==> config.mk <==
export PLATFORM = asap7
export DESIGN_NAME = pipe_register
export DESIGN_NICKNAME = d
export VERILOG_FILES = /design/src/rtl/cpu_pipe_pkg.sv /design/src/rtl/pipe_stage.sv /design/src/rtl/pipe_register.sv
export SDC_FILE = /design/constraint.sdc
export NUM_CORES = 1
export LEC_CHECK = 0
export ABC_AREA = 1
export BUFFER_PORTS_ARGS = -buffer_cell BUFx2_ASAP7_75t_R
export CAP_MARGIN = 25
export CORE_MARGIN = 3
export CORE_UTILIZATION = 50
export CORNER = TC
export CTS_CLUSTER_DIAMETER = 50
export CTS_CLUSTER_SIZE = 10
export DETAILED_ROUTE_END_ITERATION = 6
export GPL_TIMING_DRIVEN = 0
export PLACE_DENSITY_LB_ADDON = 0.3
export SLEW_MARGIN = 10
export SYNTH_ARGS = -nofsm -noshare
export SYNTH_HDL_FRONTEND = slang
export SYNTH_HIERARCHICAL = 1
export SYNTH_MINIMUM_KEEP_SIZE = 0
export SYNTH_SLANG_ARGS = --single-unit
==> constraint.sdc <==
# times in ps, capacitances in fF
create_clock -name clock -period 370 [get_ports clock]
set_clock_uncertainty 20 [all_clocks]
set_input_delay 0 -clock clock [delete_from_list [all_inputs] [get_ports clock]]
set_output_delay 0 -clock clock [all_outputs]
set_load 2 [all_outputs]
==> src/rtl/cpu_pipe_pkg.sv <==
// Shared constants and helpers for the elastic CPU pipeline register.
`default_nettype none

package cpu_pipe_pkg;

  localparam int STALL_CNT_W = 16;

  typedef logic [STALL_CNT_W-1:0] stall_cnt_t;

  // Bits needed to hold the values 0..n (never less than one bit).
  function automatic int clog2_p1(input int n);
    int r;
    r = 0;
    while ((1 << r) < (n + 1)) r++;
    return (r < 1) ? 1 : r;
  endfunction

endpackage

`default_nettype wire

==> src/rtl/pipe_stage.sv <==
// One elastic stage: valid/data registers, load mux and the local ready term.
`default_nettype none

module pipe_stage #(
  parameter int W = 32
) (
  input  logic         clock,
  input  logic         reset,
  input  logic         flush,
  input  logic         src_valid,
  input  logic [W-1:0] src_data,
  input  logic         down_rdy,
  output logic         rdy,
  output logic         valid,
  output logic [W-1:0] data
);

  // An empty stage can always take a word, even while downstream is stalled.
  assign rdy = !valid | down_rdy;

  always_ff @(posedge clock or posedge reset) begin
    if (reset) begin
      valid <= 1'b0;
      data  <= '0;
    end else if (flush) begin
      valid <= 1'b0;
    end else if (rdy) begin
      valid <= src_valid;
      if (src_valid) begin
        data <= src_data;
      end
    end
  end

endmodule

`default_nettype wire

==> src/rtl/pipe_register.sv <==
// DEPTH-stage valid/ready pipeline register with flush and occupancy count.
// Optional PIPE_STALL_CNT_EN adds a saturating output-stall cycle counter.
`default_nettype none

module pipe_register
  import cpu_pipe_pkg::*;
#(
  parameter int W     = 32,
  parameter int DEPTH = 2
) (
  input  logic                         clock,
  input  logic                         reset,
  input  logic                         in_valid,
  output logic                         in_ready,
  input  logic [W-1:0]                 in_data,
  output logic                         out_valid,
  input  logic                         out_ready,
  output logic [W-1:0]                 out_data,
  input  logic                         flush,
  output logic [clog2_p1(DEPTH)-1:0]   occupancy
`ifdef PIPE_STALL_CNT_EN
  ,
  output logic [STALL_CNT_W-1:0]       stall_cnt
`endif
);

  localparam int OCC_W = clog2_p1(DEPTH);

  if (DEPTH < 1) begin : g_depth_check
    $error("pipe_register: DEPTH must be at least 1");
  end

  logic [DEPTH-1:0] valid_vec;
  logic [W-1:0]     data_s [DEPTH];

  // Each stage keeps its ready term in its own scope so the chain is not one shared vector.
  for (genvar k = 0; k < DEPTH; k++) begin : g_stage
    logic         rdy_here;
    logic         down_rdy;
    logic         src_valid;
    logic [W-1:0] src_data;

    if (k == DEPTH - 1) begin : g_last
      assign down_rdy = out_ready;
    end else begin : g_mid
      assign down_rdy = g_stage[k+1].rdy_here;
    end

    if (k == 0) begin : g_first
      assign src_valid = in_valid;
      assign src_data  = in_data;
    end else begin : g_chain
      assign src_valid = valid_vec[k-1];
      assign src_data  = data_s[k-1];
    end

    pipe_stage #(.W(W)) u_stage (
      .clock     (clock),
      .reset     (reset),
      .flush     (flush),
      .src_valid (src_valid),
      .src_data  (src_data),
      .down_rdy  (down_rdy),
      .rdy       (rdy_here),
      .valid     (valid_vec[k]),
      .data      (data_s[k])
    );
  end

  assign in_ready  = g_stage[0].rdy_here & !flush;
  assign out_valid = valid_vec[DEPTH-1];
  assign out_data  = data_s[DEPTH-1];

  always_comb begin
    occupancy = '0;
    for (int k = 0; k < DEPTH; k++) begin
      occupancy = occupancy + OCC_W'(valid_vec[k]);
    end
  end

`ifdef PIPE_STALL_CNT_EN
  // Flush deliberately leaves the counter alone; only reset clears it.
  always_ff @(posedge clock or posedge reset) begin
    if (reset) begin
      stall_cnt <= '0;
    end else if (out_valid && !out_ready && (stall_cnt != '1)) begin
      stall_cnt <= stall_cnt + 1'b1;
    end
  end
`endif

endmodule

`default_nettype wire

Word-level counts from Yosys, hierarchy flattened
Cells that the tools add are included.

Add/sub/neg operators: 1. Muxes and demuxes: 4. Bitwise logic cells: 4. Reductions and logical operators: 7.

Operators by type and width (count): $reduce_and A3 Y1 (2); $mux W1 (4); $reduce_bool A2 Y1 (2); $logic_not A1 Y1 (3); $add A1 B1 Y2 (1); $or A1 B1 Y1 (2); $and A1 B1 Y1 (1); $not A1 Y1 (1).

Flip-flop bits (word level): 66. Bits of input ports: 37. Output and inout port bits: 36. Word-level logic and storage cells: 20.

Logic depth before layout (Yosys ltp)
Gate-level depths: netlist (run 1).

Word-level depth: 5. Gate-level depth with buffers: 8. Gate-level depth less buffers: 6.

Cells and area by module
Netlist (run 1), hierarchy kept.

By module, submodules not included: pipe_stage (area each 27.673 um^2, instances 2, sequential area each 12.510 um^2, cells an instance 183); pipe_register (area each 0.394 um^2, instances 1, sequential area each 0.000 um^2, cells an instance 4).

Least setup slack after synthesis (run 1)
Ideal clock, no wire load.

Path kind: reg-to-reg. From: register g_stage[1].u_stage.valid. To: register g_stage[0].u_stage.data[10]. Period minus slack after synthesis: 282.6 ps. Setup slack: 87.4 ps. Arrival: 239.8 ps. Setup time: 22.8 ps. Data required time: 327.2 ps. Stages on the path, launching flop included: 9. Path buffers: 2. Path through: DFFASRHQNx1 -> NOR2x2 -> INVx3 -> BUFx6f -> NOR2x2 -> INVx3 -> BUFx4f -> AOI21x1 -> NOR2x1.

Word-level cells in the longest chain between the ends: 4.

RTL lines: start: declaration (RTL line pipe_stage.sv:14) `output logic valid,`; start signal: assignment (RTL line pipe_stage.sv:28) `valid <= src_valid;`; $logic_not A1 Y1 (RTL line pipe_stage.sv:19) `assign rdy = !valid | down_rdy;`; $or A1 B1 Y1 (RTL line pipe_stage.sv:19); net g_stage[0].down_rdy (RTL line pipe_register.sv:39) `logic down_rdy;`; $or A1 B1 Y1 (RTL line pipe_stage.sv:19); $reduce_and A3 Y1 (no line); end signal: assignment (RTL line pipe_stage.sv:30) `data <= src_data;`; end: declaration (RTL line pipe_stage.sv:15) `output logic [W-1:0] data`.

The timed path passes the listed nets, and every way through them passes these cells. A chain may end at the register's enable or synchronous reset.

Worst setup path after layout (run 1)
From: register g_stage[1].u_stage.valid. To: register g_stage[0].u_stage.data[7].

Same word-level chain as after synthesis.

==> flow_metrics.py, run 1 <==
metrics = {
    "grt": {
        "groute.usage.overall_pct": 5.449,
        "grt_pass1_vias": 3961,
        "grt_max_degree": 34,
        "grt_pass1_wl_um": 1940,
        "gr-total-overflow": 0,
    },
    "setup_path": {
        "worst-setup-path-type": "register to register",
        "path_cells": "NOR2x2, INVx3, BUFx6f, NOR2x2, BUFx3, BUFx3, NOR3x1, BUFx2, NOR2x1, BUFx2",
        "arrival_ps": 373,
        "path_max_fanout": 10,
        "cp_data_required_time_ps": 396,
        "startpoint_type": "register",
        "cp_top_family": "buffers and inverters",
        "cp_num_buf_inv": 6,
        "crit_path_max_incr_delay_ps": 79,
        "cp-end-kind": "register",
        "cp_slowest_cell": "DFFASRHQNx1",
    },
    "routing": {
        "first_iter_violations": 20,
        "vias": 4262,
        "wl_per_cell_um": 1.689,
        "dr.pass1.iters": 4,
        "wl_m3_um": 665,
        "wl_m2_um": 425,
        "ant_nets": 0,
        "wl_m4_um": 158,
        "wirelength_um": 1312,
        "dr.max_layer_used": "M5",
        "vias_per_cell": 5.485,
        "drc": 0,
    },
    "layout": {
        "drive_above_1_share_pct": 43.51,
        "layout_common_cells": "BUFx2 (257), INVx1 (70), DFFASRHQNx1 (66), TIEHIx1 (66), NOR2x1 (65)",
        "nFillCells": 526,
        "final_util_pct": 74.79,
        "insertedDiodeCount": 0,
        "layout.nets": 734,
        "synthToLayoutAreaGrowth_pct": 44.97,
        "final_common_cell": "BUFx2",
    },
    "die": {
        "ios": 73,
        "rows": 38,
        "core_area_um2": 108.0,
        "die_h_um": 16.56,
        "initial_core_util_pct": 51.59,
        "die-width_um": 16.56,
        "die-area_um2": 274.2,
    },
    "pwr": {
        "p_per_area_nw_per_um2": 7525,
        "total_power_uw": 608.0,
        "p_int_uw": 396.7,
        "p_leak_nw": 55.44,
        "p_sw_uw": 211.3,
        "combPwrFrac_pct": 36.8,
        "clkPwrFrac_pct": 22.3,
        "switching_share_pct": 34.75,
        "p_seq_share_pct": 40.9,
        "max-vdd-ir-drop_mv": 3.517,
    },
    "timing": {
        "tightestPinTransition_ps": 153.1,
        "max_freq_mhz": 2888,
        "final.setup.worst_slack_ps": 23.70,
        "final.min_clock_period_ps": 346.3,
        "rsz0062_at_grt": "false",
        "finalSetupViolations": 0,
        "setup_tns_ps": 0,
        "slew_headroom_pct": 52.16,
        "min_period_over_period_pct": 93.59,
        "slew_viol_final": 0,
        "finalHoldViolations": 0,
        "holdWs_ps": 3.007,
    },
    "clock_network": {
        "insertion_delay_ps": 64,
        "cts_resized": 0,
        "cts_root_buf": "BUFx2",
        "cts_max_level": 3,
        "cts_sinks": 66,
        "clockBufferDepth": 2,
        "clkTransAtPathRegs_ps": 34,
        "cts_made_buffers": 9,
        "tritoncts": "built",
    },
    "placed_design": {
        "portBuffers": 72,
        "place_hpwl_um": 874.1,
        "gp_congestion": 0.5048,
        "dpl_worst_slack_ps": 59.53,
    },
    "logic_synthesis": {
        "avgSynthCellArea_um2": 0.1506,
        "synth.distinct_cells": 16,
        "yosysTopAreaCell": "DFFASRHQNx1",
        "netlist_area_um2": 55.74,
        "synth_warnings": 34,
        "syn_inst": 370,
        "synth_top_area_share_pct": 44.89,
        "yosys_register_bits": 66,
        "yosysSeqAreaShare_pct": 44.89,
        "synth.area.top_cells": "DFFASRHQNx1 (45%), NOR3x1 (18%), AOI21x1 (13%)",
    },
    "hold_path": {
        "hp-class": "input pin to register",
    },
    "run": {
        "cap_violations": 0,
    },
    "outcome": {
        "status": "finished, final reports clean",
    },
}
==> path summary, 6_finish.rpt <==
| path | slack, ps | start | end | depth (start not counted) |
|---|---|---|---|---|
| hold reg to reg | 48 | g_stage[1].u_stage/data[15] | g_stage[1].u_stage/data[15] | 3 |
| min in group asynchronous | 23 | reset | g_stage[1].u_stage/data[6] | 8 |
| max in group asynchronous | 222 | reset | g_stage[1].u_stage/data[30] | 10 |
| setup / recovery | 24 | g_stage[1].u_stage/valid | g_stage[0].u_stage/data[7] | 10 |
| setup reg to reg | 24 | g_stage[1].u_stage/valid | g_stage[0].u_stage/data[7] | 10 |
| hold / removal | 3 | in_data[1] | g_stage[0].u_stage/data[1] | 7 |
==> layer usage <==
layer	GRT usage, %	vias up
M1	-	1727
M2	10.31	2246
M3	11.07	238
M4	2.792	51
M5	2.409	0
M6	0	0
M7	0	-
==> stage by stage <==
step | area, um2 | std cells
after CTS | 76.68 | 723
after floorplan | 58.54 | 434
after global routing | 80.80 | 777
after global placement | 66.00 | 582
final | 80.80 | 777
after detailed placement | 66.00 | 582
==> cell families after synthesis <==
| group | after synthesis | synth area share, % |
|---|---|---|
| buffers and inverters | 99 | 10.54 |
| other | 2 | 0.1569 |
| AO/OA/AOI/OAI | 66 | 13.76 |
| XOR/XNOR | 1 | 0.3139 |
| AND/OR/NAND/NOR | 136 | 30.34 |
| flip-flops | 66 | 44.89 |
==> what timing repair did <==
action,4_1_cts,5_1_grt
hold buffers,124,50
setup buffers,2,2
gates cloned,0,0
pin swaps,1,0
endpoints found under the hold margin,132,128
endpoints found under the setup margin,1,1
==> power groups by stage <==
stage | clock network (mW) | registers [mW] | logic, mW
finish | 0.135 | 0.249 | 0.224
global route | 0.143 | 0.250 | 0.238
CTS | 0.136 | 0.249 | 0.215
detailed placement | 0 | 0.255 | 0.185
global placement | 0 | 0.255 | 0.183
floorplan | 0 | 0.254 | 0.135
==> sequential cells by signal (all words and copies together), names as in the netlist <==
register               count
g_stage.u_stage/valid      2
g_stage.u_stage/data      64
==> worst register-to-register path, stage by stage, from the launching register on <==
cell and delay (ps):
DFFASRHQNx1 79, NOR2x2 23, INVx3 16, BUFx6f 27
NOR2x2 19, BUFx3 27, BUFx3 36, NOR3x1 28
BUFx2 24, NOR2x1 10, BUFx2 19
==> cell type report <==
class | instances | area, um2 | area share, %
Sequential cell | 66 | 25.02 | 30.96
Multi-Input combinational cell | 203 | 24.76 | 30.64
Timing Repair Buffer | 252 | 18.57 | 22.99
Inverter | 75 | 3.383 | 4.186
Tie cell | 66 | 2.887 | 3.573
Buffer | 24 | 2.508 | 3.104
Tap cell | 76 | 2.216 | 2.743
Clock buffer | 14 | 1.385 | 1.714
Clock inverter | 1 | 0.07290 | 0.09022
==> synth_stat cells <==
| cell type | number |
|---|---|
| NOR2x1 | 65 |
| NOR2x2 | 4 |
| INVx1 | 71 |
| AND2x2 | 1 |
| NOR3x1 | 64 |
| BUFx3 | 12 |
| INVx3 | 2 |
| TIEHIx1 | 2 |
| DFFASRHQNx1 | 66 |
| NAND2x2 | 2 |
| INVx2 | 2 |
| XOR2x1 | 1 |
| OA21x2 | 2 |
| BUFx6f | 2 |
| AOI21x1 | 64 |
| BUFx4f | 10 |
No activity file was read; power rests on OpenSTA's default activity.
==> run 2: changes to the inputs <==
BUFFER_PORTS_ARGS = unset   (was -buffer_cell BUFx2_ASAP7_75t_R)
DONT_BUFFER_PORTS = 1   (was unset)
==> run 2 against run 1 <==
Compared with the run above: hold slack improved by 7.4 ps; non-clock buffer count down 22; count of clock-buffer cells in the layout did not move; worst setup slack worse by 20 ps; via count grew 2.2%; first-iteration DRC count rose to 3.8 times the previous value; power increased by 0.64%; die area stayed put; register-to-register slack worse by 20 ps; critical path depth unchanged; flip-flop and latch count stayed put; critical path type unchanged; largest cell class unchanged; largest power group unchanged.
==> flow_metrics.py, run 2 (synthesis results as in run 1) <==
metrics = {
    "routing": {
        "ant_nets": 0,
        "wirelength_um": 1404,
        "wl_m4_um": 180,
        "vias_per_cell": 5.761,
        "drc": 0,
        "vias": 4355,
        "first_iter_violations": 75,
        "wl_m3_um": 732,
        "wl_per_cell_um": 1.857,
        "dr.pass1.iters": 4,
        "wl_m2_um": 415,
    },
    "pwr": {
        "p_leak_nw": 55.62,
        "max-vdd-ir-drop_mv": 3.863,
        "p_per_area_nw_per_um2": 7673,
    },
    "setup_path": {
        "startpoint_type": "register",
        "reg2reg_slack_ps": 4,
        "cp_slowest_cell": "DFFASRHQNx1",
        "cp_top_family": "buffers and inverters",
        "ff2ff_path_depth": 10,
        "path_cells": "NOR2x2, INVx3, BUFx6f, NOR2x2, BUFx3, NOR3x1, BUFx2, BUFx2, NOR2x1, BUFx2",
        "cp_common_cell": "BUFx2",
        "cp_data_required_time_ps": 399,
        "cp_num_buf_inv": 6,
        "worst-setup-path-type": "register to register",
        "path_max_fanout": 10,
        "r2r-end": "g_stage[0].u_stage/data[3]",
        "cp-end-kind": "register",
        "arrival_ps": 395,
        "crit_path_max_incr_delay_ps": 79,
        "r2r-start": "g_stage[1].u_stage/valid",
    },
    "layout": {
        "layout.nets": 712,
        "reg_top3": "g_stage.u_stage/data x64, g_stage.u_stage/valid x2",
        "insertedDiodeCount": 0,
        "design_area_um2": 79.75,
        "drive_above_1_share_pct": 41.76,
        "largest_reg_flops": 64,
        "fin_cells": 756,
        "final_common_cell": "BUFx2",
        "layout_common_cells": "BUFx2 (233), INVx1 (70), DFFASRHQNx1 (66), TIEHIx1 (66), NOR2x1 (65)",
        "regMostFlops": "g_stage.u_stage/data",
        "synthToLayoutAreaGrowth_pct": 43.08,
    },
    "clock_network": {
        "insertion_delay_ps": 65,
        "tritoncts": "built",
        "cts_root_buf": "BUFx2",
        "cts_max_level": 3,
        "cts_made_buffers": 9,
        "cts_sinks": 66,
        "clockBufferDepth": 2,
        "clkTransAtPathRegs_ps": 35,
        "cts_resized": 0,
    },
    "die": {
        "rows": 38,
        "initial_core_util_pct": 51.59,
        "die-area_um2": 274.2,
        "die-width_um": 16.56,
        "die_h_um": 16.56,
        "ios": 73,
        "core_area_um2": 108.0,
    },
    "hold_path": {
        "hp-class": "input pin to register",
        "min_to": "g_stage[1].u_stage/data[21]",
        "whs_path_depth": 7,
        "hold_start": "out_ready",
    },
    "grt": {
        "grt_max_degree": 34,
        "grt_pass1_vias": 3497,
        "grt_pass1_wl_um": 1821,
        "gr-total-overflow": 0,
        "groute.usage.overall_pct": 5.191,
    },
    "timing": {
        "max_freq_mhz": 2733,
        "final.min_clock_period_ps": 365.9,
        "slew_headroom_pct": 75.96,
        "tightestPinTransition_ps": 76.93,
        "min_period_over_period_pct": 98.88,
        "finalSetupViolations": 0,
        "finalHoldViolations": 0,
        "slew_viol_final": 0,
    },
    "placed_design": {
        "place_inst": 510,
        "gp_congestion": 0.5051,
        "placed_area_um2": 60.75,
        "portBuffers": 0,
        "place_hpwl_um": 856.5,
    },
    "outcome": {
        "status": "finished, final reports clean",
    },
    "run": {
        "cap_violations": 0,
    },
}
## run 2: cell count changes in the layout (fill, tap and decap cells not counted), sizes merged
cell,delta
INV,+1
BUF,-22
## run 2: worst register-to-register path, delay by kind of cell, from the launching register on
kind	cells	stage delay, ps
AND/OR/NAND/NOR	4	95
flip-flops	1	79
buffers and inverters	6	158
## run 2: per-layer routing
metal	track usage, %	vias to the layer above
M7	0	-
M6	0	0
M5	2.253	2
M4	3.210	58
M3	10.27	296
M2	9.695	2314
M1	-	1685
## run 2: worst max path at each step
stage / start / to / slack, ps / cells after the start
after global routing: g_stage[1].u_stage/valid / g_stage[0].u_stage/data[3] / -2 / 10
after detailed placement: g_stage[1].u_stage/valid / g_stage[0].u_stage/data[16] / 57 / 8
final: g_stage[1].u_stage/valid / g_stage[0].u_stage/data[3] / 4 / 10
after global placement: g_stage[1].u_stage/valid / g_stage[0].u_stage/data[12] / 61 / 8
after floorplan: g_stage[1].u_stage/valid / g_stage[0].u_stage/data[10] / 87 / 8
after CTS: g_stage[1].u_stage/valid / in_ready / 11 / 8
## run 2: area by class of cell
class | instances | area [um2]
inverter | 75 | 3.383
fill | 479 | 28.29
multi-input combinational | 203 | 24.76
buffer | 24 | 2.508
timing repair buffer | 230 | 17.20
clock inverter | 2 | 0.1604
clock buffer | 14 | 1.618
tap | 76 | 2.216
sequential | 66 | 25.02
tie | 66 | 2.887
## run 2: power by group
part / switching (mW) / leakage, nW / internal (mW) / total [mW]
registers: 0.0109 / 12.5 / 0.237 / 0.248
clock network: 0.0786 / 2.19 / 0.0784 / 0.157
logic: 0.125 / 40.9 / 0.0817 / 0.207
total: 0.214 / 55.6 / 0.398 / 0.612
## run 2: what timing repair did
| item | 4_1_cts | 5_1_grt |
|---|---|---|
| hold endpoints to repair | 133 | 102 |
| hold buffers | 109 | 115 |
| setup endpoints to repair | 0 | 1 |
| setup buffers | 0 | 3 |
## run 2: metrics by stage
| step | power (mW) | util (%) | setup slack, ps | TNS (ps) | hold WS [ps] |
|---|---|---|---|---|---|
| final | 0.6119 | 73.82 | 4.143 | 0 | 10.36 |
| after global routing | 0.6341 | 73.82 | -2.200 | -3.127 | 6.108 |
| after CTS | 0.5877 | 65.24 | 11.47 | 0 | -47.49 |
| after detailed placement | 0.4068 | 56.23 | 57.22 | 0 | -10.51 |
| after global placement | 0.4043 | 56.23 | 61.06 | 0 | -10.84 |
| after floorplan | 0.3884 | - | 87.41 | 0 | -11.28 |
